`src/rtl/prbs32_checker_pkg.sv`:
```
// Shared encodings and helpers for the PRBS32 receive checker.
// Optional word counter: PRBS32_CHK_WORDCNT_EN (consumed by the top).
package prbs32_checker_pkg;

  typedef enum logic [1:0] {
    S_SEARCH = 2'd0,
    S_VERIFY = 2'd1,
    S_LOCKED = 2'd2
  } chk_state_e;

  // x^32 + x^22 + x^2 + x^1 + 1 as feedback taps on bits 31,21,1,0
  localparam logic [31:0] PRBS32_TAPS = 32'h8020_0003;

  localparam int POP_W = 6;

  function automatic logic [POP_W-1:0] popcount32(
    input logic [31:0] v
  );
    logic [POP_W-1:0] c;
    c = '0;
    for (int i = 0; i < 32; i++) begin
      c = c + POP_W'(v[i]);
    end
    return c;
  endfunction

endpackage

```
`src/rtl/prbs32_checker_step.sv`:
```
// PRBS32 word step: 32 Fibonacci shifts, oldest bit in MSB,
// newest feedback bit enters at bit 0.
module prbs32_step
  import prbs32_checker_pkg::*;
(
  input  logic [31:0] i_state,
  output logic [31:0] o_state
);

  logic [31:0] w_s;

  always_comb begin
    w_s = i_state;
    for (int i = 0; i < 32; i++) begin
      w_s = {w_s[30:0], ^(w_s & PRBS32_TAPS)};
    end
    o_state = w_s;
  end

endmodule

```
`config.mk`:
```
export PLATFORM = ihp-sg13g2
export DESIGN_NAME = prbs32_step
export DESIGN_NICKNAME = d
export VERILOG_FILES = /design/src/rtl/prbs32_checker_pkg.sv /design/src/rtl/prbs32_checker_step.sv
export SDC_FILE = /design/constraint.sdc
export NUM_CORES = 1
export LEC_CHECK = 0
export BUFFER_PORTS_ARGS = -buffer_cell sg13g2_buf_2
export CAP_MARGIN = 5
export CORE_MARGIN = 20
export CORE_UTILIZATION = 45
export DETAILED_ROUTE_END_ITERATION = 8
export GPL_TIMING_DRIVEN = 0
export PLACE_DENSITY = 0.8
export SLEW_MARGIN = 15
export SYNTH_ARGS = -nofsm -noshare
export SYNTH_HDL_FRONTEND = slang
export SYNTH_SLANG_ARGS = --single-unit
```
`constraint.sdc`:
```
create_clock -name vclk -period 2.1
set_input_delay 0.21 -clock vclk [all_inputs]
set_output_delay 0.21 -clock vclk [all_outputs]
set_load 0.01 [all_outputs]
```
==> results of run 1 <==
## per-stage QoR
stage           util  TNS, ns  setup WS [ns]  instances
2_1_floorplan      -   -0.165        -0.0974        126
3_3_place_gp   0.666    -3.27         -0.418        190
3_5_place_dp   0.668    -4.35         -0.516        191
4_1_cts        0.699        0        0.00132        205
5_1_grt        0.742   -0.519        -0.0813        224
6_report       0.742        0         0.0327        224
## placed cells by master (no fill, tap or decap)
| cell type | instances |
|---|---|
| sg13g2_buf_4 | 1 |
| sg13g2_xor2_1 | 26 |
| sg13g2_buf_1 | 25 |
| sg13g2_inv_1 | 3 |
| sg13g2_xnor2_1 | 96 |
| sg13g2_buf_2 | 73 |
## cell type report
type / count / area share
multi-input combinational: 122 / 0.669
timing repair buffer: 98 / 0.321
inverter: 3 / 0.00617
buffer: 1 / 0.00343
## final timing paths
kind                        start           to  cells past startpoint
worst max-delay path  i_state[15]   o_state[0]                     12
worst min-delay path   i_state[5]  o_state[15]                      4
## metal layers
layer / routed length (µm) / GRT usage / vias to the layer above
Metal1: - / - / 574
Metal2: 3480 / 0.183 / 536
Metal3: 2110 / 0.0834 / 8
Metal4: 50 / 0 / 0
Metal5: 0 / 0 / -
## cell families after synthesis
| logic type | after synthesis | share of synthesized area |
|---|---|---|
| XOR/XNOR | 122 | 0.987 |
| buffers and inverters | 4 | 0.0131 |
## what timing repair did
item / CTS / global route
resized for setup: 1 / 4
setup buffers: 14 / 19
pin swaps: 8 / 21
setup endpoints to repair: 14 / 12
==> run summary, run 1 <==
Post-route DRC = 0
total of warnings raised by yosys = 0
layout overhead on the synthesized area = 47.4%
most frequent cell after synthesis = sg13g2_xnor2_1
pin count of the biggest net entering global routing = 9
pins over their fanout limit = 0
remaining antenna violation count after routing = 0
clock period minus worst slack = 2.07 ns
detailed-routing iteration count for the pre-antenna-repair pass = 4
syn nets = 158
final number of setup-violating endpoints = 0
Crit path largest cell delay = 0.20 ns
commonest cells in the synthesized netlist = 96 x sg13g2_xnor2_1, 26 x sg13g2_xor2_1, 3 x sg13g2_inv_1
Synth Area per Inst = 14.2 µm²
FF/Latch Area = 0 µm²
HP Class = primary input to primary output
Multi-input gate area = 0.00177 mm²
overall routed net length = 5650 µm
overall die width = 103 µm
arrival time reported for the critical path endpoint = 1.86 ns
average detailed-routed wire length per instance = 25.2 µm
layout clock buffer count = 0
cell at the slowest stage of the critical path = sg13g2_xnor2_1
number of cell rows = 15
mean number of vias per cell = 4.99
worst hold margin = 0.720 ns
height of the die = 103 µm
net count of the finished layout = 258
worst slew pin tran = 0.285 ns
max-cap violation count = 0
via count of the first global-routing pass = 1081
fmax = 484 MHz
class of the most critical setup path = primary input to primary output
crit start category = primary input
Hold Fails Final Rpt = 0
finished layout cell area = 0.00265 mm²
port buffer count = 64
most repeated library cell on the critical path = sg13g2_xnor2_1
top post-synthesis cells by area = sg13g2_xnor2_1 78%, sg13g2_xor2_1 21%, sg13g2_inv_1 0.91%
global routing usage summed across all routing layers = 0.0632
library cell occupying the most area in the post-synthesis netlist = sg13g2_xnor2_1
first-pass GRT wire length = 7520 µm
initial standard-cell utilization of the core = 0.503
top fanout value on the critical path = 4
Total Die Area = 0.0106 mm²
fraction of final layout cells sized beyond drive strength 1 = 0.330
aggregate global routing overflow = 0
via count = 1118
critical path's top delay family = XOR/XNOR gates
number of antenna cells inserted = 0
remaining max-slew budget at the tightest pin = 0.886
Post-Synthesis Cells = 126
core area = 0.00357 mm²
Cell Area, Placed = 0.00238 mm²
worst endpoint required time = 1.89 ns
portion of the clock cycle consumed by the worst path in the final layout = 0.984
sequential cell count of the final layout = 0
CP cell instances = buf_2 > xnor2_1 > xnor2_1 > buf_2 > xnor2_1 > xnor2_1 > xnor2_1 > buf_2 > xnor2_1 > xnor2_1 > xnor2_1 > buf_2
number of buffer and inverter instances along the worst setup path = 4
count of boundary I/O pins = 64
Final Slew Violations = 0
total of hold buffers inserted after clock tree synthesis = 0
# fillers = 164
number of antenna violations at the first check in global routing = 0
Taps Inserted = 0
final estimated routing congestion in global placement = 0.562
Initial DRC Count = 96
run status = complete, no violations
post-synthesis cell area = 0.00179 mm²
top-area cell type share of the netlist area = 0.777
fraction of the yosys area taken by sequential cells = 0
post-synth cell types = 4
post-DP HPWL = 4320 µm
nature of the critical path endpoint = primary output
Power of run 1 is not shown: default switching activity piles up to over one toggle a cycle in this logic, so the estimate is an artifact.
==> run 2, diff against run 1 <==
Settings changed: CELL_PAD_IN_SITES_DETAIL_PLACEMENT set to 1, CELL_PAD_IN_SITES_GLOBAL_PLACEMENT set to 2, CORE_UTILIZATION 45 to 26, PLACE_DENSITY 0.8 to unset, PLACE_DENSITY_LB_ADDON set to 0.1.
==> run 2 against run 1 <==
Effect of this change:
- design area grew 6.4%
- hold slack lost 0.030 ns
- flip-flop and latch count is the same
- via count shrank 9.6%
- critical path type unchanged
- critical endpoint is now o_state[4]
==> run summary, run 2 (synthesis results as in run 1) <==
max-cap violation count = 0
fmax = 497 MHz
via count = 1011
layout clock buffer count = 0
arrival time reported for the critical path endpoint = 1.80 ns
number of cell rows = 21
Taps Inserted = 0
post-DP HPWL = 4580 µm
detailed-routing iteration count for the pre-antenna-repair pass = 4
first-pass GRT wire length = 7890 µm
sequential cell count of the final layout = 0
via count of the first global-routing pass = 1132
worst slew pin tran = 0.311 ns
remaining antenna violation count after routing = 0
highest-count cells in the layout ignoring fill and taps = 96 x sg13g2_xnor2_1, 66 x sg13g2_buf_2, 27 x sg13g2_buf_1
height of the die = 123 µm
Hold Fails Final Rpt = 0
clock period minus worst slack = 2.01 ns
layout overhead on the synthesized area = 56.8%
FF/Latch Area = 0 µm²
core area = 0.00655 mm²
unrepaired setup endpoints after global routing = true
top fanout value on the critical path = 3
aggregate global routing overflow = 0
crit start category = primary input
Total Die Area = 0.0151 mm²
aggregate negative setup slack = 0 ns
CP cell instances = buf_2 > xor2_1 > xnor2_1 > xnor2_1 > buf_1 > xnor2_1 > xnor2_1 > xnor2_1 > buf_2 > xnor2_1 > xnor2_1 > buf_2
number of antenna cells inserted = 0
worst setup slack after layout = 0.0894 ns
overall routed net length = 5450 µm
Post-route DRC = 0
global routing usage summed across all routing layers = 0.0456
worst endpoint required time = 1.89 ns
number of antenna violations at the first check in global routing = 0
mean number of vias per cell = 4.47
final number of setup-violating endpoints = 0
port buffer count = 64
overall die width = 123 µm
fraction of final layout cells sized beyond drive strength 1 = 0.327
run status = complete, no violations
net count of the finished layout = 260
amount of wire on Metal3 after detailed routing = 2190 µm
Final Slew Violations = 0
HP Class = primary input to primary output
pin count of the biggest net entering global routing = 9
cell at the slowest stage of the critical path = sg13g2_xor2_1
nature of the critical path endpoint = primary output
Initial DRC Count = 22
final estimated routing congestion in global placement = 0.532
count of boundary I/O pins = 64
Metal2 Wirelength = 3250 µm
post-placement setup slack = -0.663 ns
pins over their fanout limit = 0
most common cell after layout, fill and taps aside = sg13g2_xnor2_1
portion of the clock cycle consumed by the worst path in the final layout = 0.957
class of the most critical setup path = primary input to primary output
most repeated library cell on the critical path = sg13g2_xnor2_1
Crit path largest cell delay = 0.20 ns
initial standard-cell utilization of the core = 0.274
Layout Utilization = 0.429
routed wire length on Metal4 = 8 µm
remaining max-slew budget at the tightest pin = 0.876
average detailed-routed wire length per instance = 24.1 µm
run 2: changes by cell type in the layout (fill, tap and decap cells not counted), sizes merged:
cell  before  now
buf       99  101
run 2: repair_timing:
item                       4_1_cts  5_1_grt
hold buffers                     0        0
gates cloned                     0        0
setup buffers                   20       15
setup endpoints to repair       15       14
pin swaps                       12       28
resized for setup                1       15
run 2: area by class of cell:
cell class,count,area (µm²)
fillers,506,3740
multi-input cells,122,1770
repair buffers,100,1020
inverters,3,16.3
plain buffers,1,9.07
run 2: path summary, 6_finish.rpt:
| check | start | endpoint | slack [ns] | cells past startpoint |
|---|---|---|---|---|
| max | i_state[19] | o_state[4] | 0.09 | 12 |
| min | i_state[15] | o_state[15] | 0.69 | 4 |
run 2: per-layer routing:
| layer | vias to the layer above | part of all wire | global-route usage |
|---|---|---|---|
| Metal5 | - | 0 | 0 |
| Metal4 | 0 | 0.0015 | 0 |
| Metal3 | 2 | 0.40 | 0.0688 |
| Metal2 | 432 | 0.60 | 0.120 |
| Metal1 | 577 | - | - |
run 2: metrics by stage:
stage               std cells  cell area, µm²  hold slack, ns
finish                    226            2810           0.690
global route              226            2810           0.720
CTS                       211            2540           0.722
floorplan                 126            1790           0.561
global placement          190            2380           0.719
detailed placement        191            2380           0.722
run 2: critical path, delay by kind of cell:
kind,cells,cell delay [ns]
XOR/XNOR,8,1.19
buffers and inverters,4,0.39
Power of run 2 is left out for the same reason.
